<file path="src/rtl/serial_tx_port.sv">
// Memory-mapped 8N1 UART transmitter: bus writes fill a small TX FIFO that a
// bit-timing FSM drains onto tx_out; STATUS/CTRL registers are readable.
module serial_tx_port #(
    parameter int unsigned CLKS_PER_BIT = 4,
    parameter int unsigned FIFO_DEPTH   = 4
) (
    input  logic        clock,
    input  logic        reset_in,
    input  logic        bus_cs,
    input  logic [3:0]  bus_addr,
    input  logic        bus_wren,
    input  logic        bus_rden,
    input  logic [31:0] bus_wdata,
    input  logic [3:0]  bus_wmask,
    output logic [31:0] bus_rdata,
    output logic        tx_out,
    output logic        tx_busy,
    output logic        irq_empty
);

    localparam int unsigned PTR_W  = $clog2(FIFO_DEPTH);
    localparam int unsigned CNT_W  = 5;
    localparam int unsigned BAUD_W = 16;
    localparam int unsigned BIT_W  = 3;

    localparam logic [BAUD_W-1:0] BAUD_LAST = BAUD_W'(CLKS_PER_BIT - 1);
    localparam logic [CNT_W-1:0]  DEPTH_C   = CNT_W'(FIFO_DEPTH);

    localparam logic [1:0] ST_IDLE  = 2'd0;
    localparam logic [1:0] ST_START = 2'd1;
    localparam logic [1:0] ST_DATA  = 2'd2;
    localparam logic [1:0] ST_STOP  = 2'd3;

    logic [1:0]        state_q, state_d;
    logic [BAUD_W-1:0] baud_q, baud_d;
    logic [BIT_W-1:0]  bit_q, bit_d;
    logic [7:0]        shift_q, shift_d;
    logic              tx_q, tx_d;
    logic              busy_q, busy_d;
    logic [CNT_W-1:0]  count_q, count_d;
    logic [PTR_W-1:0]  wr_ptr_q, wr_ptr_d;
    logic [PTR_W-1:0]  rd_ptr_q, rd_ptr_d;
    logic              ovf_q, ovf_d;
    logic              irq_en_q, irq_en_d;
    logic              irq_q, irq_d;
    logic [31:0]       rdata_q, rdata_d;
    logic [7:0]        mem_q [FIFO_DEPTH];

    logic wr_txdata, wr_ctrl, rd_req, fifo_empty, fifo_full, push, pop;
    logic unused_bits;

    assign wr_txdata  = bus_cs && bus_wren && (bus_addr == 4'h0) && bus_wmask[0];
    assign wr_ctrl    = bus_cs && bus_wren && (bus_addr == 4'h8) && bus_wmask[0];
    assign rd_req     = bus_cs && bus_rden;
    assign fifo_empty = (count_q == '0);
    assign fifo_full  = (count_q >= DEPTH_C);
    assign push       = wr_txdata && !fifo_full;
    assign unused_bits = ^{bus_wdata[31:8], bus_wmask[3:1]};

    // State register
    always_ff @(posedge clock or posedge reset_in) begin
        if (reset_in) begin
            state_q  <= ST_IDLE;
            baud_q   <= '0;
            bit_q    <= '0;
            shift_q  <= '0;
            tx_q     <= 1'b1;
            busy_q   <= 1'b0;
            count_q  <= '0;
            wr_ptr_q <= '0;
            rd_ptr_q <= '0;
            ovf_q    <= 1'b0;
            irq_en_q <= 1'b0;
            irq_q    <= 1'b0;
            rdata_q  <= '0;
        end else begin
            state_q  <= state_d;
            baud_q   <= baud_d;
            bit_q    <= bit_d;
            shift_q  <= shift_d;
            tx_q     <= tx_d;
            busy_q   <= busy_d;
            count_q  <= count_d;
            wr_ptr_q <= wr_ptr_d;
            rd_ptr_q <= rd_ptr_d;
            ovf_q    <= ovf_d;
            irq_en_q <= irq_en_d;
            irq_q    <= irq_d;
            rdata_q  <= rdata_d;
        end
    end

    // FIFO storage needs no reset; occupancy is tracked by count_q
    always_ff @(posedge clock) begin
        if (push) begin
            mem_q[wr_ptr_q] <= bus_wdata[7:0];
        end
    end

    // Next-state: serialiser, FIFO bookkeeping and register file
    always_comb begin
        state_d  = state_q;
        baud_d   = baud_q;
        bit_d    = bit_q;
        shift_d  = shift_q;
        tx_d     = tx_q;
        busy_d   = busy_q;
        pop      = 1'b0;
        ovf_d    = ovf_q;
        irq_en_d = irq_en_q;
        rdata_d  = rdata_q;

        case (state_q)
            ST_IDLE: begin
                tx_d = 1'b1;
                if (!fifo_empty) begin
                    pop     = 1'b1;
                    shift_d = mem_q[rd_ptr_q];
                    state_d = ST_START;
                    tx_d    = 1'b0;
                    busy_d  = 1'b1;
                    baud_d  = '0;
                end
            end
            ST_START: begin
                if (baud_q == BAUD_LAST) begin
                    baud_d  = '0;
                    bit_d   = '0;
                    state_d = ST_DATA;
                    tx_d    = shift_q[0];
                end else begin
                    baud_d = baud_q + BAUD_W'(1);
                end
            end
            ST_DATA: begin
                if (baud_q == BAUD_LAST) begin
                    baud_d = '0;
                    if (bit_q == 3'd7) begin
                        state_d = ST_STOP;
                        tx_d    = 1'b1;
                    end else begin
                        shift_d = shift_q >> 1;
                        tx_d    = shift_q[1];
                        bit_d   = bit_q + BIT_W'(1);
                    end
                end else begin
                    baud_d = baud_q + BAUD_W'(1);
                end
            end
            default: begin
                // Stop bit; chain straight into the next frame when data is waiting
                if (baud_q == BAUD_LAST) begin
                    baud_d = '0;
                    if (!fifo_empty) begin
                        pop     = 1'b1;
                        shift_d = mem_q[rd_ptr_q];
                        state_d = ST_START;
                        tx_d    = 1'b0;
                    end else begin
                        state_d = ST_IDLE;
                        busy_d  = 1'b0;
                    end
                end else begin
                    baud_d = baud_q + BAUD_W'(1);
                end
            end
        endcase

        count_d  = count_q;
        wr_ptr_d = wr_ptr_q;
        rd_ptr_d = rd_ptr_q;
        if (push) begin
            wr_ptr_d = wr_ptr_q + PTR_W'(1);
        end
        if (pop) begin
            rd_ptr_d = rd_ptr_q + PTR_W'(1);
        end
        case ({push, pop})
            2'b10:   count_d = count_q + CNT_W'(1);
            2'b01:   count_d = count_q - CNT_W'(1);
            default: count_d = count_q;
        endcase

        if (rd_req) begin
            case (bus_addr)
                4'h4:    rdata_d = {24'h0, count_q[3:0], ovf_q, fifo_empty, fifo_full, busy_q};
                4'h8:    rdata_d = {31'h0, irq_en_q};
                default: rdata_d = '0;
            endcase
        end

        // A dropped write on the same edge as a STATUS read keeps overflow set
        if (rd_req && (bus_addr == 4'h4)) begin
            ovf_d = 1'b0;
        end
        if (wr_txdata && fifo_full) begin
            ovf_d = 1'b1;
        end

        if (wr_ctrl) begin
            irq_en_d = bus_wdata[0];
        end

        irq_d = irq_en_d && (count_d == '0) && !busy_d;
    end

    assign bus_rdata = rdata_q;
    assign tx_out    = tx_q;
    assign tx_busy   = busy_q;
    assign irq_empty = irq_q;

endmodule

</file>
<file path="config.mk">
export PLATFORM = ihp-sg13g2
export DESIGN_NAME = serial_tx_port
export DESIGN_NICKNAME = d
export VERILOG_FILES = /design/src/rtl/serial_tx_port.sv
export SDC_FILE = /design/constraint.sdc
export NUM_CORES = 1
export LEC_CHECK = 0
export ABC_CLOCK_PERIOD_IN_PS = 2640
export CAP_MARGIN = 5
export CELL_PAD_IN_SITES_DETAIL_PLACEMENT = 1
export CELL_PAD_IN_SITES_GLOBAL_PLACEMENT = 1
export CORE_UTILIZATION = 30
export CTS_CLUSTER_SIZE = 8
export DETAILED_ROUTE_END_ITERATION = 10
export DONT_BUFFER_PORTS = 1
export HOLD_SLACK_MARGIN = 0.15
export PLACE_DENSITY = 0.61
export REMOVE_ABC_BUFFERS = 1
export SYNTH_ARGS = -nofsm -noshare
export SYNTH_HDL_FRONTEND = slang
export SYNTH_SLANG_ARGS = --single-unit
</file>
<file path="constraint.sdc">
create_clock -name clock -period 2.64 [get_ports clock]
set_clock_uncertainty 0.05 [all_clocks]
set_input_delay 0.396 -clock clock [delete_from_list [all_inputs] [get_ports clock]]
set_output_delay 0.396 -clock clock [all_outputs]
set_load 0.005 [all_outputs]
</file>
**After elaboration in Yosys (flattened, before gate mapping)**

Memory sizes are Yosys's and may differ from the RTL's.
Index checks and enable logic that the tools add are counted.

- Bits in registers: 75
- Latch bits: 0
- Bits in writable memories: 32
- Bits in read-only memories: 0
- Input bits: 45
- Output and inout bits: 35
- Word-level logic and storage cells: 101
- Memories kept: 1

Memories:

| memory | depth | bits a word | rd ports | clocked after memory_dff | write ports | line | text |
|---|---|---|---|---|---|---|---|
| mem_q | 4 | 8 | 1 | 0 | 1 | 47 | `logic [7:0] mem_q [FIFO_DEPTH];` |

- $add $sub $neg: 6
- Multipliers: 0
- Div/mod/pow operators: 0
- Magnitude comparators: 1
- Equality and inequality tests: 14
- Shifts and indexed selects: 0
- Mux-type cells: 40
- Bitwise gates (word level): 1
- Reductions and logical operators: 25

Operators by type and width:

| operator | number |
|---|---|
| 16-bit two-way mux | 3 |
| 8-bit two-way mux | 4 |
| 8-bit one-hot mux with 3 select lines | 1 |
| 1-bit two-way mux | 17 |
| 16-bit by 1-bit adder with 16-bit output (second input constant) | 1 |
| 16-bit by 2-bit equality test with 1-bit output (second input constant) | 1 |
| 8-bit one-hot mux with 2 select lines | 1 |
| 4-bit AND reduction | 3 |
| 1-bit logical AND | 11 |
| 5-bit zero test | 2 |
| 2-bit two-way mux | 5 |
| 2-bit != test (second input constant) | 5 |
| 5-bit one-hot mux with 2 select lines | 1 |
| 3-bit two-way mux | 3 |
| 2-bit one-hot mux with 3 select lines | 1 |
| 3-bit one-hot mux with 2 select lines | 1 |
| 2-bit nonzero test | 3 |
| 5-bit by 1-bit adder with 5-bit output (second input constant) | 1 |
| 5-bit by 3-bit greater-or-equal comparator with 1-bit output (second input constant) | 1 |
| 5-bit AND reduction | 1 |
| 5-bit by 1-bit subtractor with 5-bit output (second input constant) | 1 |
| 2-bit by 1-bit adder with 2-bit output (second input constant) | 2 |
| 2-bit by 1-bit equality test with 1-bit output (second input constant) | 2 |
| 2-bit equality test (second input constant) | 2 |
| other kinds (12) | 14 |

**Depth between registers and ports, before layout**

Gate-level depths: netlist of run 1.

- Depth after elaboration: 9
- Mapped depth: 7
- Depth with buffers taken out: 5

**Worst setup path before layout of run 1**

No wires, ideal clock.

- Path kind: input to register
- From: input bus_addr[0]
- To: memory mem_q[1][0]
- Library setup time: 122 ps
- Arrival: 1,248 ps
- Data required time: 2,468 ps
- Slack: 1,220 ps
- Stages on the path: 6
- Path buffers: 1
- Cell sequence: nor4_1 > and3_1 > buf_8 > nand2_2 > nor2_2 > mux2_1

- Longest elaborated chain between the ends: 6

Ends and longest elaborated chain:

| element | line | text |
|---|---|---|
| start: declaration | 10 | `input logic [3:0] bus_addr,` |
| 4-bit zero test | 52 | `assign wr_txdata = bus_cs && bus_wren && (bus_addr == 4'h0) && bus_wmask[0];` |
| 1-bit logical AND (2 in a row) | 52 |  |
| 1-bit logical AND | 57 | `assign push = wr_txdata && !fifo_full;` |
| 1-bit two-way mux | 95 | `if (push) begin` |
| 1-bit two-way mux (not written as such) | 96 | `mem_q[wr_ptr_q] <= bus_wdata[7:0];` |
| end: declaration | 47 |  |

No other way between the ends.

**Final worst setup path of run 1**

- From: register baud_q[4]
- To: register shift_q[1]

- Longest elaborated chain between the ends: 3
- Elaborated cells on any way between the ends: 4
- Classes of those cells: eq/ne (2); reduce/logical (2)

Ends and longest elaborated chain:

| element | line | text |
|---|---|---|
| start: declaration | 35 | `logic [BAUD_W-1:0] baud_q, baud_d;` |
| start signal: assignment | 78 | `baud_q <= baud_d;` |
| 16-bit by 2-bit equality test with 1-bit output (*) | 136, 152 |  |
| 2-bit != test (no line) / 2-bit nonzero test (equally long branches) | - |  |
| 4-bit AND reduction (no line) (*) | - |  |
| end signal: assignment | 80 | `shift_q <= shift_d;` |
| end: declaration | 37 | `logic [7:0] shift_q, shift_d;` |

Mark *: on every way between the ends. The rest lies on a longest branch, timed or not.
A chain may end at the register's enable or synchronous reset.

==> impl_metrics.json, run 1 <==
{
  "post-cts-setup-buffers": 0,
  "design.die.area_mm2": 0.0378,
  "insertion_delay_ns": 0.30,
  "dr_total_vias": 2841,
  "yosys-mux-area-fraction_pct": 16.6,
  "taps": 0,
  "ys_seq_elements": 83,
  "power.net_switching_w": 0.000464,
  "timing.critical_path.max_delay_family": "simple AND/OR/NAND/NOR gates",
  "irDropWorstVdd_uv": 4690,
  "post_drt_via_cell_ratio": 6.30,
  "layout.cells.most_common": "dfrbpq_1",
  "final.period_utilization_pct": 68.7,
  "number_of_hold_slack_violations_in_the_final_timing_report": 0,
  "synth-compound-area-share_pct": 7.16,
  "timing.fmax_mhz": 551,
  "syn_avg_cell_area_um2": 19.7,
  "cp.buffers_inverters": 0,
  "ratio_of_cells_with_drive_above_1_in_the_final_layout_pct": 6.43,
  "worst_path_largest_cell_delay_ns": 0.51,
  "fanout_violations": 1,
  "grt_pass1_wl_um": 21900,
  "setup_repair_after_global_routing_missed_its_margin": "no",
  "switching_share_pct": 14.9,
  "antenna_violations_before_repair": 0,
  "power_density_mw_per_mm2": 359,
  "p_clk_share_pct": 43.4,
  "maxCapViolations": 0,
  "finish.utilization_pct": 35.2,
  "final_nets": 485,
  "run_status": "finished, violations left",
  "post_synth_inst_count": 388,
  "num_cts_buffers": 17,
  "io_pins": 80,
  "min_period_ns": 1.81,
  "overflow": 0,
  "gp_routability_congestion": 0.534,
  "worst_slew_pin_slew_ns": 0.621,
  "finalSetupViolCount": 0,
  "die_h_um": 194,
  "dominantRegCellSynth": "dfrbpq_1",
  "pin_count_of_the_biggest_net_entering_global_routing": 17,
  "cts_tree": "built",
  "synth-seq-area-share_pct": 53.3,
  "htreeDepth": 4,
  "number_of_global_route_vias_before_repair": 3138,
  "final_antenna_net_count": 0,
  "hp-class": "in -> reg",
  "routed_wl_um": 13800,
  "report.final.slew_viol_count": 0,
  "placeable_area_mm2": 0.0246,
  "synth_simple_gate_area_share_pct": 15.7,
  "synth.yosys.warnings": 1,
  "slowest_cp_cell": "o21ai_1",
  "crit_path_max_fanout": 8,
  "setup_tns_ns": 0,
  "detail_route.first_pass.iterations": 4,
  "detail_route.wl_per_cell_um": 30.6,
  "power.sequential.fraction_pct": 55.2,
  "timing.critical_path.arrival_ns": 1.94,
  "die_w_um": 194,
  "hpwlAfterDp_um": 10400,
  "layout_common_cells": "83 x dfrbpq_1, 52 x mux2_1, 32 x tiehi",
  "clk_pin_slew_ns": 0.03,
  "p_leak_nw": 1010,
  "p_comb_share_pct": 1.4,
  "timing.critical_path.required_ns": 2.76,
  "flow.area_growth_from_synthesis_pct": 13.5,
  "detail_route.drc_violations": 0,
  "combinational_family_with_the_most_area_after_synthesis": "multiplexers",
  "clock_tree.buffer_depth": 2,
  "ys_types": 36,
  "internal-power_w": 0.00264,
  "clockRootBuffer": "buf_8",
  "initial_core_util_pct": 31.0,
  "violations_in_the_final_reports": "max-fanout violations",
  "endpoint_kind": "flop",
  "worst_setup_path_start_kind": "flop",
  "detail_route.iter0.violations": 157,
  "slew-limit-headroom_pct": 75.2,
  "cts_num_sinks": 83,
  "grtUsageTotal_pct": 5.09,
  "n_antenna_cell": 0,
  "crit_path_cell_trace": "nor4_1 -> and4_1 -> nand2_2 -> o21ai_1 -> mux2_1",
  "syn_area_mm2": 0.00763,
  "cell_rows": 41,
  "synth-xor-area-share_pct": 1.33,
  "setup.worst_path.class": "reg -> reg",
  "place.port_buffers": 0
}
-- power by group through the flow --
stage	combinational, W	clock [W]	sequential, W
after floorplan	0.0000295	0	0.00173
after global placement	0.0000408	0	0.00173
after detailed placement	0.0000418	0	0.00173
after CTS	0.0000420	0.00137	0.00171
after global routing	0.0000519	0.00143	0.00171
final	0.0000447	0.00135	0.00171
-- Yosys cell counts, types with 5 or more instances --
master    instances  share of area (%)
nor3_1           12                1.4
nand2_1          19                1.8
o21ai_1          22                2.6
mux4_1            8                4.0
nand3_1          24                2.9
inv_1            17                1.2
nor4_1           10                1.4
nor2_1           11                1.0
a21o_1            5               0.83
buf_2             5               0.59
buf_1            34                3.2
dfrbpq_1         83                 53
a21oi_1          18                2.1
a22oi_1           7                1.0
and3_1            6                1.0
and2_1           11                1.3
xnor2_1           5               0.95
nand4_1           8                1.1
mux2_1           52                 12
-- area by class of cell --
| type | instances | area (um^2) |
|---|---|---|
| timing repair buffer | 20 | 156 |
| multi-input combinational | 245 | 3120 |
| sequential | 83 | 4070 |
| tie | 56 | 406 |
| fill | 1673 | 16000 |
| inverter | 17 | 92.5 |
| clock inverter | 13 | 70.8 |
| clock buffer | 17 | 749 |
-- worst register-to-register path, stage by stage (launching register included) --
cell and delay [ns]:
dfrbpq_1 0.22, nor4_1 0.19, and4_1 0.29, nand2_2 0.14
o21ai_1 0.51, mux2_1 0.27
-- sequential cells by signal, indices dropped and copies added, names as in the netlist, 2 cells and up --
register,count
rd_ptr_q,2
shift_q,8
wr_ptr_q,2
count_q,5
bit_q,3
bus_rdata,8
mem_q,32
baud_q,16
state_q,2
-- what timing repair did --
| item | in CTS | in global routing |
|---|---|---|
| endpoints found under the hold margin | 0 | 1 |
| gates resized for setup | 0 | 0 |
| hold buffers | 0 | 1 |
-- routing by layer --
layer	GRT usage, %	share of wire [%]	vias up	wire length [um]
Metal1	-	-	1512	-
Metal4	0	0.84	0	116
Metal3	8.00	44	18	6070
Metal2	12.9	55	1311	7600
Metal5	0	0	-	0
-- cells by family (layout without fill, tap and decap cells) --
logic type	count (synthesis)	count (layout)
compound gates	55	55
xor+xnor	7	7
flops	83	83
mux	61	61
buf+inv	58	67
other cells	2	56
simple gates	122	122
-- final timing paths --
check | from | endpoint | slack, ns | cells after the start
worst min-delay path | bus_wdata[6] | mem_q[2][6] | 0.18 | 1
worst max register to register | baud_q[4] | shift_q[1] | 0.83 | 5
worst max-delay path | baud_q[4] | shift_q[1] | 0.83 | 5
max in group asynchronous | reset_in | tx_busy | 1.57 | 4
min in group asynchronous | reset_in | rd_ptr_q[1] | 0.32 | 1
worst min register to register | ovf_q | ovf_q | 0.25 | 2
-- stage by stage --
| stage | instances | hold WS (ns) | setup WS (ns) | power [W] | area, um^2 |
|---|---|---|---|---|---|
| floorplan | 401 | 0.213 | 1.09 | 0.00176 | 7680 |
| CTS | 450 | 0.158 | 0.806 | 0.00313 | 8640 |
| global route | 451 | 0.151 | 0.655 | 0.00319 | 8660 |
| detailed placement | 420 | 0.243 | 0.837 | 0.00177 | 7820 |
| finish | 451 | 0.175 | 0.826 | 0.00310 | 8660 |
| global placement | 420 | 0.234 | 0.862 | 0.00177 | 7820 |
Note: power is estimated with default switching activity, not from simulation.
==> inputs of run 2 (changes only) <==
--- a/config.mk
+++ b/config.mk
@@ -5,7 +5,8 @@
 export SDC_FILE = /design/constraint.sdc
 export NUM_CORES = 1
 export LEC_CHECK = 0
-export ABC_CLOCK_PERIOD_IN_PS = 2640
+export ABC_AREA = 1
+export ABC_CLOCK_PERIOD_IN_PS = 1600
 export CAP_MARGIN = 5
 export CELL_PAD_IN_SITES_DETAIL_PLACEMENT = 1
 export CELL_PAD_IN_SITES_GLOBAL_PLACEMENT = 1
@@ -14,7 +15,7 @@
 export DETAILED_ROUTE_END_ITERATION = 10
 export DONT_BUFFER_PORTS = 1
 export HOLD_SLACK_MARGIN = 0.15
-export PLACE_DENSITY = 0.61
+export PLACE_DENSITY = 0.66
 export REMOVE_ABC_BUFFERS = 1
 export SYNTH_ARGS = -nofsm -noshare
 export SYNTH_HDL_FRONTEND = slang
==> constraint.sdc (replaced) <==
create_clock -name clock -period 1.6 [get_ports clock]
set_clock_uncertainty 0.05 [all_clocks]
set_input_delay 0.24 -clock clock [delete_from_list [all_inputs] [get_ports clock]]
set_output_delay 0.24 -clock clock [all_outputs]
set_load 0.005 [all_outputs]
==> impl_metrics.json, run 2 <==
{
  "min_period_ns": 1.52,
  "irDropWorstVdd_uv": 4640,
  "clockRootBuffer": "buf_8",
  "overflow": 0,
  "cts_num_sinks": 83,
  "final_cell_area_mm2": 0.00945,
  "synth-seq-area-share_pct": 52.7,
  "crit_top_cell": "nor2_2",
  "crit_path_max_fanout": 4,
  "num_cts_buffers": 17,
  "clock_tree.buffer_depth": 2,
  "ratio_of_cells_with_drive_above_1_in_the_final_layout_pct": 10.3,
  "dominantRegCellSynth": "dfrbpq_1",
  "clk_pin_slew_ns": 0.03,
  "layout_common_cells": "89 x nand2_1, 83 x o21ai_1, 82 x inv_1",
  "worst_slew_pin_slew_ns": 0.256,
  "setup.worst_path.class": "reg -> reg",
  "report.final.slew_viol_count": 0,
  "cell_rows": 42,
  "hp-class": "in -> reg",
  "hpwlAfterDp_um": 11400,
  "syn_area_mm2": 0.00772,
  "pin_count_of_the_biggest_net_entering_global_routing": 17,
  "p_leak_nw": 981,
  "dr_total_vias": 3551,
  "number_of_hold_slack_violations_in_the_final_timing_report": 0,
  "layout.cells.most_common": "nand2_1",
  "insertion_delay_ns": 0.30,
  "grt_pass1_wl_um": 24100,
  "initial_core_util_pct": 30.4,
  "largest_register_ffs": 32,
  "flow.area_growth_from_synthesis_pct": 22.4,
  "worst_setup_path_start_kind": "flop",
  "timing.critical_path.required_ns": 1.73,
  "final_nets": 695,
  "ys_seq_elements": 83,
  "yosysMostFrequentCell": "nand2_1",
  "multi_input_comb_area_mm2": 0.00295,
  "violations_in_the_final_reports": "max-fanout violations",
  "most_area_consuming_cells_after_synthesis": "dfrbpq_1 53%, o21ai_1 9.8%, nand2_1 8.6%",
  "detail_route.iter0.violations": 132,
  "cp.buffers_inverters": 2,
  "design.die.area_mm2": 0.0382,
  "finish.utilization_pct": 37.2,
  "num-fill-cells": 1846,
  "biggestRegsByFlops": "mem_q x32, baud_q x16",
  "slowest_cp_cell": "dfrbpq_1",
  "yosys-top-cells-count": "91 x nand2_1, 83 x dfrbpq_1, 83 x o21ai_1, 70 x inv_1, 43 x nor2_1",
  "detail_route.first_pass.iterations": 4,
  "netlist.top_cell.by_area": "dfrbpq_1",
  "routed_wl_um": 15000,
  "post_synth_inst_count": 534,
  "number_of_global_route_vias_before_repair": 3812,
  "timing.critical_path.arrival_ns": 1.65,
  "synth.yosys.warnings": 1,
  "run_status": "finished, violations left",
  "crit_path_cell_trace": "inv_1 -> nand3_1 -> nor2_2 -> nor2_2 -> nor2_2 -> nor2_2 -> nand2_2 -> inv_2 -> a21oi_2 -> nand2_1 -> nand2_1 -> nor2_1 -> nor2b_1 -> nand2_1 -> nor2_2",
  "final.period_utilization_pct": 95.0,
  "slew-limit-headroom_pct": 89.8,
  "regArea_mm2": 0.00407,
  "htreeDepth": 4,
  "fanout_violations": 1,
  "timing.fmax_mhz": 658,
  "post_drt_via_cell_ratio": 5.37,
  "detail_route.drc_violations": 0,
  "n_antenna_cell": 0,
  "placedInstanceArea_mm2": 0.00826,
  "placeable_area_mm2": 0.0254,
  "worst_path_largest_cell_delay_ns": 0.18,
  "gp_routability_congestion": 0.533,
  "taps": 0,
  "syn_avg_cell_area_um2": 14.5,
  "cts_tree": "built",
  "antenna_violations_before_repair": 0,
  "die_w_um": 195,
  "final_antenna_net_count": 0,
  "registers.top_by_ff_count": "mem_q",
  "ys_types": 26,
  "detail_route.wl_per_cell_um": 22.6,
  "finalSetupViolCount": 0,
  "grtUsageTotal_pct": 5.41,
  "die_h_um": 195,
  "maxCapViolations": 0,
  "post_layout_power_w": 0.00510,
  "io_pins": 80,
  "endpoint_kind": "flop",
  "synth_top_area_share_pct": 52.7,
  "timing.critical_path.max_delay_family": "simple AND/OR/NAND/NOR gates",
  "place.port_buffers": 0,
  "setup_repair_after_global_routing_missed_its_margin": "yes",
  "power_density_mw_per_mm2": 540
}
run 2: changes by cell type after synthesis, sizes merged, moves of 21 or more:
cell	change
a21oi	+21
o21ai	+61
mux2	-53
nor2	+42
nand2	+76
inv	+59
run 2: worst paths after layout:
check	slack, ns	cells after the start	from	endpoint
max in group asynchronous	0.55	4	reset_in	tx_busy
min in group asynchronous	0.51	2	reset_in	wr_ptr_q[0]
hold / removal	0.19	3	bus_addr[3]	bus_rdata[6]
setup reg to reg	0.08	15	count_q[4]	irq_empty
setup / recovery	0.08	15	count_q[4]	irq_empty
hold reg to reg	0.24	2	mem_q[3][0]	mem_q[3][0]
run 2: cells by family (layout without fill, tap and decap cells):
kind of cell	Yosys count	after routing	share of synthesized area [%]
compound gates	123	123	14.6
xor+xnor	6	6	1.13
buf+inv	113	186	9.26
flops	83	83	52.7
other cells	2	56	0.188
simple gates	207	207	22.1
run 2: layer usage:
layer	vias up	share of wire [%]	wire [um]	global-route usage (%)
Metal1	1935	-	-	-
Metal2	1591	55	8240	13.6
Metal3	25	44	6580	8.60
Metal4	0	0.95	142	0
Metal5	-	0	0	0
run 2: area by class of cell:
type,instances,area share (%)
tie cells,56,4.30
flip-flops and latches,83,43.1
multi-input cells,336,31.2
repair buffers,80,8.16
clock inverters,13,0.749
clock buffers,17,7.93
inverters,76,4.51
run 2: power breakdown:
part	switching (W)	internal, W
registers	0.00000405	0.00280
clock network	0.000696	0.00152
logic	0.0000552	0.0000288
run 2: per-stage QoR:
step                hold slack (ns)  instances  setup WS (ns)  TNS (ns)
floorplan                     0.211        551          0.194         0
global placement              0.221        603         0.0122         0
detailed placement            0.233        603        -0.0944    -0.542
CTS                           0.163        647        0.00593         0
global route                  0.172        661        -0.0585    -0.142
finish                        0.192        661         0.0804         0
run 2: what timing repair did:
action	CTS	global route
endpoints found under the hold margin	38	0
setup buffers	1	14
hold buffers	13	0
setup endpoints to repair	1	19
resized for setup	0	13
pin swaps	1	13
run 2: tightest hold or removal path, stage by stage:
cell	delay, ns
nor3_1	0.03
nand2_1	0.15
o21ai_1	0.08
==> inputs of run 3 (changes only) <==
--- a/config.mk
+++ b/config.mk
@@ -10,12 +10,12 @@
 export CAP_MARGIN = 5
 export CELL_PAD_IN_SITES_DETAIL_PLACEMENT = 1
 export CELL_PAD_IN_SITES_GLOBAL_PLACEMENT = 1
-export CORE_UTILIZATION = 30
+export CORE_UTILIZATION = 35
 export CTS_CLUSTER_SIZE = 8
 export DETAILED_ROUTE_END_ITERATION = 10
 export DONT_BUFFER_PORTS = 1
 export HOLD_SLACK_MARGIN = 0.15
-export PLACE_DENSITY = 0.66
+export PLACE_DENSITY = 0.75
 export REMOVE_ABC_BUFFERS = 1
 export SYNTH_ARGS = -nofsm -noshare
 export SYNTH_HDL_FRONTEND = slang
==> impl_metrics.json, run 3 (synthesis results as in run 2) <==
{
  "layout_common_cells": "84 x nand2_1, 83 x o21ai_1, 81 x inv_1",
  "die_h_um": 183,
  "clock_tree.buffer_depth": 2,
  "ratio_of_cells_with_drive_above_1_in_the_final_layout_pct": 12.9,
  "num-fill-cells": 1536,
  "taps": 0,
  "timing.fmax_mhz": 654,
  "number_of_global_route_vias_before_repair": 3876,
  "hp-class": "in -> async",
  "largest_register_ffs": 32,
  "worst_slew_pin_slew_ns": 0.271,
  "place.port_buffers": 0,
  "detail_route.wl_per_cell_um": 23.5,
  "cts_num_sinks": 83,
  "crit_path_cell_trace": "dlygate4sd3_1 -> nor2_1 -> nor2b_2 -> nand2_2 -> inv_1 -> nor2_2 -> nand2_2 -> inv_2 -> a21oi_2 -> nand2_1 -> nand2_1 -> nor2_1 -> nor2b_1 -> nand2_2 -> nor2_2",
  "r2r_end": "irq_empty",
  "detail_route.iter0.violations": 210,
  "grt_pass1_wl_um": 24400,
  "report.final.slew_viol_count": 0,
  "irDropWorstVdd_uv": 8160,
  "dr_total_vias": 3646,
  "design.die.area_mm2": 0.0337,
  "detail_route.first_pass.iterations": 4,
  "timing.critical_path.required_ns": 1.72,
  "slowest_cp_cell": "dlygate4sd3_1",
  "overflow": 0,
  "violations_in_the_final_reports": "max-fanout violations",
  "worst_setup_path_start_kind": "input port",
  "finish.utilization_pct": 44.8,
  "flow.area_growth_from_synthesis_pct": 23.3,
  "slew-limit-headroom_pct": 89.2,
  "htreeDepth": 4,
  "antenna_violations_before_repair": 0,
  "final.period_utilization_pct": 95.6,
  "clk_pin_slew_ns": 0.03,
  "regArea_mm2": 0.00407,
  "placeable_area_mm2": 0.0212,
  "routed_wl_um": 15500,
  "biggestRegsByFlops": "mem_q x32, baud_q x16",
  "registers.top_by_ff_count": "mem_q",
  "worst_path_largest_cell_delay_ns": 0.38,
  "worstRegToRegCells": 14,
  "layout.cells.most_common": "nand2_1",
  "die_w_um": 183,
  "final_antenna_net_count": 0,
  "initial_core_util_pct": 36.3,
  "clockRootBuffer": "buf_8",
  "final_nets": 695,
  "hpwlAfterDp_um": 11000,
  "run_status": "finished, violations left",
  "insertion_delay_ns": 0.29,
  "multi_input_comb_area_mm2": 0.00299,
  "final_cell_area_mm2": 0.00951,
  "crit_path_max_fanout": 3,
  "n_antenna_cell": 0,
  "number_of_hold_slack_violations_in_the_final_timing_report": 0,
  "p_leak_nw": 713,
  "gp_routability_congestion": 0.477,
  "fanout_violations": 1,
  "r2r-start": "baud_q[3]",
  "min_period_ns": 1.53,
  "cts_tree": "built",
  "finalSetupViolCount": 0,
  "timing.critical_path.arrival_ns": 1.65,
  "setup_repair_after_global_routing_missed_its_margin": "yes",
  "detail_route.drc_violations": 0,
  "pin_count_of_the_biggest_net_entering_global_routing": 17,
  "io_pins": 80,
  "post_layout_power_w": 0.00511,
  "endpoint_kind": "flop",
  "maxCapViolations": 0,
  "cell_rows": 38,
  "whs_ns": 0.175,
  "power_density_mw_per_mm2": 538,
  "crit_top_cell": "nand2_2",
  "placedInstanceArea_mm2": 0.00821,
  "post_drt_via_cell_ratio": 5.52,
  "num_cts_buffers": 17,
  "grtUsageTotal_pct": 6.25,
  "setup_tns_ns": 0,
  "setup.worst_path.class": "in -> reg",
  "timing.reg2reg.setup_slack_ns": 0.07
}
[run 3: cell types whose count changed in the layout (fill, tap and decap cells not counted), moves of 2 or more]
| cell | change |
|---|---|
| buf_1 | -5 |
| buf_2 | +3 |
| buf_4 | +2 |
| nand2_1 | -5 |
| nand2_2 | +5 |
| nor2_1 | -5 |
| nor2_2 | +5 |
[run 3: worst max-delay path by stage]
stage / end / depth (start not counted) / from
after floorplan: irq_empty / 14 / bus_addr[0]
after global placement: irq_empty / 12 / count_q[4]
after detailed placement: baud_q[15] / 11 / baud_q[0]
after CTS: baud_q[15] / 10 / baud_q[0]
after global routing: irq_empty / 14 / baud_q[13]
final: irq_empty / 15 / bus_addr[3]
[run 3: per-layer routing]
metal	track usage (%)	wire length, um
Metal2	16.1	9000
Metal4	0	136
Metal5	0	0
Metal3	9.59	6390
[run 3: area by class of cell]
cell class                 count  share of cell area [%]
clock inverter                13                   0.744
clock buffer                  17                    7.88
tie                           56                    4.27
inverter                      76                    4.50
timing repair buffer          80                    8.32
multi-input combinational    336                    31.5
sequential                    83                    42.8
[run 3: worst max-delay path: cells and delay by family]
kind | cells | cell delay, ns
AO/OA/AOI/OAI | 1 | 0.09
buffers and inverters | 3 | 0.49
AND/OR/NAND/NOR | 11 | 0.83
[run 3: through the flow]
step                      worst slack, ns  std cells
after global placement             0.0447        595
after detailed placement          -0.0147        595
after floorplan                     0.194        551
after global routing              -0.0804        661
final                              0.0701        661
after CTS                        -0.00904        640
[run 3: where the power goes]
part | internal, W | total (W) | switching (W)
sequential | 0.00280 | 0.00280 | 0.00000392
clock | 0.00152 | 0.00223 | 0.000706
combinational | 0.0000307 | 0.0000882 | 0.0000574
total | 0.00435 | 0.00511 | 0.000767
[run 3: what timing repair did]
item | 4_1_cts | 5_1_grt
pin swaps | 2 | 18
setup buffers | 2 | 22
hold buffers | 13 | 0
gates resized for setup | 0 | 27
endpoints found under the hold margin | 33 | 0
setup endpoints to repair | 3 | 39
